File: src/rtl/alu_wide_seq.sv
// alu_wide_seq: byte-serial sequencer running an external 8-bit alu for BYTES*8-bit ops
// in:  clk, rst (async, active high), start, op[3:0], xy, cin, a/b[W-1:0], alu_q[7:0], alu_cout
// out: busy, done (1-cycle pulse), q[W-1:0], cout, alu_a/alu_b[7:0], alu_op[3:0], alu_xy, alu_cin
module alu_wide_seq #(
  parameter int BYTES = 2
) (
  input  logic                 clk,
  input  logic                 rst,
  input  logic                 start,
  input  logic [3:0]           op,
  input  logic                 xy,
  input  logic                 cin,
  input  logic [8*BYTES-1:0]   a,
  input  logic [8*BYTES-1:0]   b,
  output logic                 busy,
  output logic                 done,
  output logic [8*BYTES-1:0]   q,
  output logic                 cout,
  output logic [7:0]           alu_a,
  output logic [7:0]           alu_b,
  output logic [3:0]           alu_op,
  output logic                 alu_xy,
  output logic                 alu_cin,
  input  logic [7:0]           alu_q,
  input  logic                 alu_cout
);
  localparam int W = 8*BYTES;
  localparam int CW = $clog2(BYTES+1);
  typedef enum logic {IDLE, RUN} state_t;
  state_t state, state_nxt;
  logic [CW-1:0] cnt, idx;
  logic [W-1:0] a_r, b_r, shadow, shadow_nxt;
  logic [3:0] op_r, chain_op;
  logic xy_r, cin_r, carry, msb_first, last, accept;
  always_comb begin
    // right shifts must walk from the top byte down so carry flows towards the LSB
    msb_first = op_r[3:2] == 2'b11 && xy_r;
    idx = msb_first ? CW'(BYTES-1) - cnt : cnt;
    // opcode used on every pass after the first: the carry-consuming variant
    chain_op = op_r[3:2] == 2'b11 ? (xy_r ? 4'hd : 4'h9) :
               op_r[3]            ? (xy_r ? 4'h8 : 4'h9) :
               op_r[2]            ? (op_r | 4'h1)        : op_r;
    last = cnt == CW'(BYTES-1);
    accept = start && state == IDLE;
    state_nxt = state == IDLE ? (start ? RUN : IDLE) : (last ? IDLE : RUN);
    busy = state == RUN;
    alu_a = busy ? a_r[idx*8 +: 8] : 8'h00;
    alu_b = busy ? b_r[idx*8 +: 8] : 8'h00;
    alu_op = !busy ? 4'h0 : cnt == '0 ? op_r : chain_op;
    alu_xy = busy && xy_r;
    alu_cin = busy && (cnt == '0 ? cin_r : carry);
    shadow_nxt = shadow;
    shadow_nxt[idx*8 +: 8] = alu_q;
  end
  always_ff @(posedge clk or posedge rst) begin
    if (rst) state <= IDLE;
    else state <= state_nxt;
  end
  always_ff @(posedge clk or posedge rst) begin
    if (rst) begin
      cnt <= '0;
      a_r <= '0;
      b_r <= '0;
      op_r <= '0;
      xy_r <= 1'b0;
      cin_r <= 1'b0;
      carry <= 1'b0;
      shadow <= '0;
      q <= '0;
      cout <= 1'b0;
      done <= 1'b0;
    end else begin
      done <= busy && last;
      if (accept) begin
        a_r <= a;
        b_r <= b;
        op_r <= op;
        xy_r <= xy;
        cin_r <= cin;
        cnt <= '0;
      end else if (busy) begin
        cnt <= last ? '0 : cnt + 1'b1;
        carry <= alu_cout;
        shadow <= shadow_nxt;
        if (last) begin
          q <= shadow_nxt;
          cout <= alu_cout;
        end
      end
    end
  end
endmodule

File: config.mk
export PLATFORM = ihp-sg13g2
export DESIGN_NAME = alu_wide_seq
export DESIGN_NICKNAME = d
export VERILOG_FILES = /design/src/rtl/alu_wide_seq.sv
export SDC_FILE = /design/constraint.sdc
export NUM_CORES = 1
export LEC_CHECK = 0
export ABC_AREA = 0
export ABC_CLOCK_PERIOD_IN_PS = 5200
export BUFFER_PORTS_ARGS = -buffer_cell sg13g2_buf_4
export CORE_ASPECT_RATIO = 0.8
export CORE_UTILIZATION = 40
export CTS_CLUSTER_DIAMETER = 40
export DETAILED_ROUTE_END_ITERATION = 6
export GPL_ROUTABILITY_DRIVEN = 0
export PLACE_DENSITY = 0.66
export SETUP_SLACK_MARGIN = 0.2
export SKIP_CTS_REPAIR_TIMING = 1
export SLEW_MARGIN = 25
export SYNTH_ARGS = -nofsm -noshare
export SYNTH_HDL_FRONTEND = slang
export SYNTH_SLANG_ARGS = --single-unit
File: constraint.sdc
create_clock -name clk -period 5.2 [get_ports clk]
set_clock_uncertainty 0.15 [all_clocks]
set_input_delay 0.26 -clock clk [delete_from_list [all_inputs] [get_ports clk]]
set_output_delay 0.26 -clock clk [all_outputs]
set_load 0.05 [all_outputs]
Word level (Yosys, flattened, before mapping)
Index checks and enable logic that the tools add are counted.
{"block": "op_classes", "bitwise": 2, "eq_ne": 2, "shift": 4, "muxes": 18, "n_addsub": 3, "reduce_logical": 9}
{"cell": "5-bit negator with 34-bit output", "count": 1}
{"cell": "8-bit by 34-bit variable shift with 16-bit output (first input constant)", "count": 1}
{"cell": "8-bit by 34-bit indexed part select with 16-bit output", "count": 1}
{"cell": "16-bit by 6-bit indexed part select with 8-bit output", "count": 2}
{"cell": "16-bit bitwise mux", "count": 1}
{"cell": "4-bit two-way mux", "count": 4}
{"cell": "8-bit two-way mux", "count": 2}
{"cell": "2-bit two-way mux", "count": 4}
{"cell": "3-bit two-way mux", "count": 2}
{"cell": "1-bit logical AND", "count": 5}
{"cell": "1-bit two-way mux", "count": 5}
{"cell": "3-bit AND reduction", "count": 1}
{"cell": "2-bit by 1-bit adder with 2-bit output (second input constant)", "count": 1}
{"cell": "2-bit by 1-bit == test with 1-bit output (second input constant)", "count": 1}
{"cell": "2-bit == test (second input constant)", "count": 1}
{"cell": "2-bit zero test", "count": 1}
{"cell": "1-bit inverter", "count": 2}
{"cell": "2-bit AND reduction", "count": 1}
{"cell": "2-bit nonzero test", "count": 1}
{"cell": "1-bit by 2-bit subtractor with 2-bit output (first input constant)", "count": 1}
{"block": "totals", "output_inout_bits": 41, "inputBits": 50, "reg_bits": 76}

Longest topological paths before layout
Gate-level depths: netlist of the first run.
{"block": "logic_depth", "depth_word": 6, "ltp_mapped": 6, "ltp_nobuf": 4}

Least setup slack after synthesis of the first run
No wires, ideal clock.
{"block": "synth_path", "path_type": "flip-flop to output port", "startpoint": "register op_r[3]", "endpoint": "output alu_a[4]", "required_time_ns": 4.790, "arrival_time_ns": 1.275, "path_stages_with_launch": 7, "path_slack_ns": 3.515, "path_cell_list": "dfrbpq_1 nand3_1 buf_4 xor2_1 buf_1 nand2_1 a21oi_1"}
{"block": "synth_via", "elab_chain_len": 5}
{"item": "start: declaration", "line_no": "33", "rtl": "logic [3:0] op_r, chain_op;"}
{"item": "start signal: assignment", "line_no": "77", "rtl": "op_r <= op;"}
{"item": "2-bit == test", "line_no": "37", "rtl": "msb_first = op_r[3:2] == 2'b11 && xy_r;"}
{"item": "1-bit logical AND", "line_no": "37"}
{"item": "2-bit two-way mux", "line_no": "38", "rtl": "idx = msb_first ? CW'(BYTES-1) - cnt : cnt;"}
{"item": "16-bit by 6-bit indexed part select with 8-bit output", "line_no": "47", "rtl": "alu_a = busy ? a_r[idx*8 +: 8] : 8'h00;"}
{"item": "8-bit two-way mux", "line_no": "47"}
{"item": "end: declaration", "line_no": "19", "rtl": "output logic [7:0] alu_a,"}
Every way passes these cells.

Worst setup path in the final report of the first run
{"block": "layout_path", "startpoint": "register xy_r", "endpoint": "output alu_a[7]"}
{"block": "layout_via", "elab_chain_len": 4}
{"item": "start: declaration", "line_no": "34", "rtl": "logic xy_r, cin_r, carry, msb_first, last, accept;"}
{"item": "start signal: assignment", "line_no": "78", "rtl": "xy_r <= xy;"}
{"item": "1-bit logical AND", "line_no": "37"}
{"item": "2-bit two-way mux", "line_no": "38"}
{"item": "16-bit by 6-bit indexed part select with 8-bit output", "line_no": "47"}
{"item": "8-bit two-way mux", "line_no": "47"}
Every way passes these cells.

==> results of run 1 <==
-- cell families after synthesis --
group / count (synthesis)
AOI/OAI and AO/OA: 21
DFF: 76
and+or+nand+nor: 54
xor gates and xnor gates: 2
buffers and inverters: 17
muxes: 89
-- through the flow --
step           worst slack, ps  hold slack, ps  std cells  cell area [µm²]
2_1_floorplan             3260             135        259             6110
3_3_place_gp              3300             159        363             7520
3_5_place_dp              3220             160        363             7520
4_1_cts                   2850           -42.8        384             7930
5_1_grt                   2670            92.4        432             8710
6_report                  2890            96.2        432             8710
-- report_power, final --
group / switching [mW] / internal, mW
Combinational: 0.663 / 0.572
Sequential: 0.112 / 1.20
Clock: 0.153 / 0.234
-- sequential cells by signal, indices dropped and copies added, names as in the netlist --
| name | flops |
|---|---|
| done | 1 |
| a_r | 16 |
| q | 16 |
| cin_r | 1 |
| shadow | 16 |
| b_r | 16 |
| cnt | 2 |
| cout | 1 |
| carry | 1 |
| op_r | 4 |
| busy | 1 |
| xy_r | 1 |
-- final cells by class --
type,instances,share of cell area [%]
Inverter,3,0.187
Timing Repair Buffer,166,26.3
Clock inverter,4,0.250
Sequential cell,76,42.7
Multi-Input combinational cell,166,26.0
Clock buffer,17,4.50
-- routing by layer --
layer | vias up | share of wire [%] | track usage, %
Metal5 | - | 0 | 0
Metal4 | 0 | 1.9 | 0
Metal3 | 31 | 44 | 10.6
Metal2 | 1142 | 54 | 16.3
Metal1 | 1303 | - | -
-- path summary, 6_finish.rpt --
path	start	slack [ps]	to
worst max-delay path	xy_r	2890	alu_a[7]
worst min-delay path	rst	100	cin_r
worst max register to register	busy	3360	b_r[7]
worst min register to register	shadow[2]	170	shadow[2]
max in group asynchronous	rst	4070	shadow[0]
min in group clk	shadow[2]	170	shadow[2]
-- cells in the mapped netlist (all sizes together) --
master,count,share of area (%)
buf,14,1.8
dfrbpq,76,61
xor2,1,0.24
a21oi,17,2.5
nor2b,2,0.30
nand2,34,4.1
mux2,89,26
o21ai,4,0.59
inv,3,0.27
xnor2,1,0.24
nor2,6,0.77
nand2b,4,0.59
and3,2,0.42
and2,4,0.59
nand3,1,0.15
or2,1,0.15
==> metrics.txt, run 1 <==
critical path launch point type=flop; Sequential Area=3720 µm²; initial antenna violation count=0; worst min path class=in2async; Die Area=25,200 µm²; Metal2 wire length=6710 µm; Buffers & Inverters on Critical Path=3; family with the most delay on the worst path=buffers and inverters; synthesized net count=309; CP Cell Sequence=nand3_1, xnor2_1, buf_1, buf_1, nand2_1, a21oi_1, buf_4; Skew-Pair Late Insertion Delay=330 ps; RSZ-0062 raised after global routing=false; Fmax=433 MHz; post-route antenna net violation count=0; commonest non-fill, non-tap cell in the layout=buf_4; Detailed Route WL=12,400 µm; outcome=finished, violations left; CTS buffer count=17; total grt overflow=0; Die Wd=173 µm; H-Tree Depth=4; number of global-route vias before repair=2,602; Fillers=705; dpl hpwl=9200 µm; Least-Margin Pin Slew=424 ps; site row count=28; global-route wire length before repair=18,200 µm; Required @ worst endpoint=4790 ps; failing checks=max-fanout violations; synth unique cells=19; Hold Vio Cnt, Final=0; Syn. warnings=1; Nets=480; # diodes=0; via count=2,476; Total Neg Setup Slack=0 ps; synthesis-stage register bit count=76; Initial Util=41.9%; CTS tree=built; post-synthesis mux area share=26.4%; slowest CP cell=xnor2_1; Port Buf Inserts=90; Max-Cap Viols=0; Die H=146 µm; WL Metal4=232 µm; IO Pins=91; final setup fails=0; largest family of logic cells by synthesized area=multiplexers; Netlist Area Pre-Place=6110 µm²; Vias/cell=5.73; Max FO, Critical Path=7; xor-xnor portion of the synthesized cell area=0.475%; WL per Instance=28.7 µm; tapcells inserted=0; ratio of final minimum period to clock period=44.4%; area delta synth->final=42.5%; clk sinks=76; CP Depth=7; Final Core Density=59.8%; maximum vdd drop=6.56 mV; PD cells=336 nW/µm²; crit path capture type=output port; worst rel slew slack=83.1%; largest net degree at the start of global routing=17; R2R cell count=5; Post-Syn Area per Cell=23.6 µm²; post-layout min period=2310 ps; core area=14,600 µm²; Worst Path Arrival=1900 ps; max-fanout violation count=1; Worst-path clk slew=30 ps; clock root cell=buf_4; post-synthesis simple-gate area fraction=7.06%; DRC=0; 1st-pass router iterations=4; GRT Overall Usage=6.56%; most frequent cells in the layout=91 x buf_4, 89 x mux2_1, 76 x dfrbpq_1; Final Power=2.93 mW; Critical Path Max Stage Delay=340 ps; Metal3 routed WL=5470 µm; crit path kind=reg2out; fin. max-slew vios=0; Top cell by count, worst path=buf_1; P_leak=453 nW; maximum clock path buffer count=2; compound-gate portion of the synthesized area=3.12%; share of cells above drive strength 1=25.2%; area occupied by multi-input gates=2270 µm²; Seq/Total Area, Yosys=60.9%; Initial DRC Count=107; synthesized instance count=259
(Power assumes the default switching activity.)
==> inputs of run 2 (changes only) <==
ABC_CLOCK_PERIOD_IN_PS = 2410   (was 5200)
clock period = 2.41 ns   (was 5.2 ns; I/O delays follow)
==> metrics.txt, run 2 (same netlist as run 1, synthesis figures left out) <==
H-Tree Depth=4 (unchanged); Initial DRC Count=101 (-5.6%); min setup slack post-route=408 ps (-2480 ps); ratio of final minimum period to clock period=83.1%; fin. max-slew vios=0 (unchanged); global-route wire length before repair=18,000 µm (-1.3%); core area=14,600 µm² (unchanged); CTS buffer count=17 (unchanged); 1st-pass router iterations=5 (+1); commonest non-fill, non-tap cell in the layout=buf_4; final setup fails=0 (unchanged); post-layout min period=2000 ps; IO Pins=91 (unchanged); Worst Path Arrival=1730 ps (-170 ps); most frequent cells in the layout=91 x buf_4, 89 x mux2_1, 76 x dfrbpq_1; share of cells above drive strength 1=24.9% (-0.35 points); Initial Util=41.9% (unchanged); tapcells inserted=0 (unchanged); critical path launch point type=flop; outcome=finished, violations left; Max FO, Critical Path=8 (+1); WL per Instance=28.1 µm (-2.1%); worst min path class=in2async; Finished Cell Area=8760 µm² (+0.50%); Fillers=690 (-2.1%); Least-Margin Pin Slew=428 ps (+4.26 ps); worst slack, placed=697 ps (-2520 ps); Die H=146 µm (unchanged); Required @ worst endpoint=2140 ps (-2650 ps); Max-Cap Viols=0 (unchanged); total grt overflow=0 (unchanged); Nets=486 (+1.3%); Port Buf Inserts=90 (unchanged); Total Neg Setup Slack=0 ps (unchanged); CTS tree=built; Detailed Route WL=12,300 µm (-0.71%); Die Area=25,200 µm² (unchanged); placed cell area=7540 µm² (+0.39%); max-fanout violation count=1 (unchanged); # diodes=0 (unchanged); GRT Overall Usage=6.46% (-0.10 points); worst rel slew slack=82.9% (-0.17 points); crit path capture type=output port; PD cells=722 nW/µm² (+110%); site row count=28 (unchanged); Skew-Pair Late Insertion Delay=340 ps (about the same); clock root cell=buf_4; hold slack=6.68 ps (-89.6 ps); dpl hpwl=9050 µm (-1.7%); maximum vdd drop=6.83 mV (+4.1%); DRC=0 (unchanged); Worst-path clk slew=30 ps (about the same); clk sinks=76 (unchanged); number of global-route vias before repair=2,587 (-0.58%); Fmax=499 MHz; Vias/cell=5.71 (-0.41%); Hold Vio Cnt, Final=0 (unchanged); maximum clock path buffer count=2 (unchanged); Die Wd=173 µm (unchanged); via count=2,500 (+0.97%); post-route antenna net violation count=0 (unchanged); P_leak=451 nW (-0.38%); largest net degree at the start of global routing=17 (unchanged); crit path kind=reg2out; initial antenna violation count=0 (unchanged); area delta synth->final=43.2%; failing checks=max-fanout violations; RSZ-0062 raised after global routing=false
==> run 2: changes by cell type in the layout (fill, tap and decap cells not counted), sizes merged <==
| cell | change |
|---|---|
| buf | +6 |
==> run 2: routing by layer <==
layer	global-route usage (%)	wire (µm)
Metal5	0	0
Metal4	0	148
Metal3	10.5	5420
Metal2	16.0	6750
==> run 2: final timing paths <==
| path | from | slack, ps | cells past startpoint | endpoint |
|---|---|---|---|---|
| max in group asynchronous | rst | 1480 | 5 | b_r[12] |
| setup / recovery | op_r[2] | 410 | 6 | alu_a[3] |
| min in group clk | shadow[12] | 170 | 1 | shadow[12] |
| hold reg to reg | shadow[12] | 170 | 1 | shadow[12] |
| hold / removal | rst | 7 | 3 | shadow[1] |
| setup reg to reg | busy | 780 | 5 | b_r[6] |
==> run 2: critical path: stages (launching register included) <==
cell	delay, ps
dfrbpq_1	230
nand3_1	270
xnor2_1	330
buf_1	230
nand2_1	80
a21oi_1	100
buf_4	150
==> run 2: metrics by stage <==
step	util, %	std cells	power (mW)
6_report	60.1	438	6.32
5_1_grt	60.1	438	6.64
4_1_cts	54.6	388	6.31
3_5_place_dp	51.7	367	5.46
3_3_place_gp	51.7	367	5.45
2_1_floorplan	-	259	4.58
==> run 2: power breakdown <==
part | internal, mW | switching (mW)
clock | 0.505 | 0.330
sequential | 2.58 | 0.232
combinational | 1.25 | 1.42
total | 4.33 | 1.99
==> run 2: area by class of cell <==
class	count	area, µm²	share of cell area [%]
multi-input cells	166	2270	25.9
clock inverters	4	21.8	0.249
inverters	3	16.3	0.186
flip-flops and latches	76	3720	42.5
repair buffers	172	2340	26.7
clock buffers	17	392	4.48
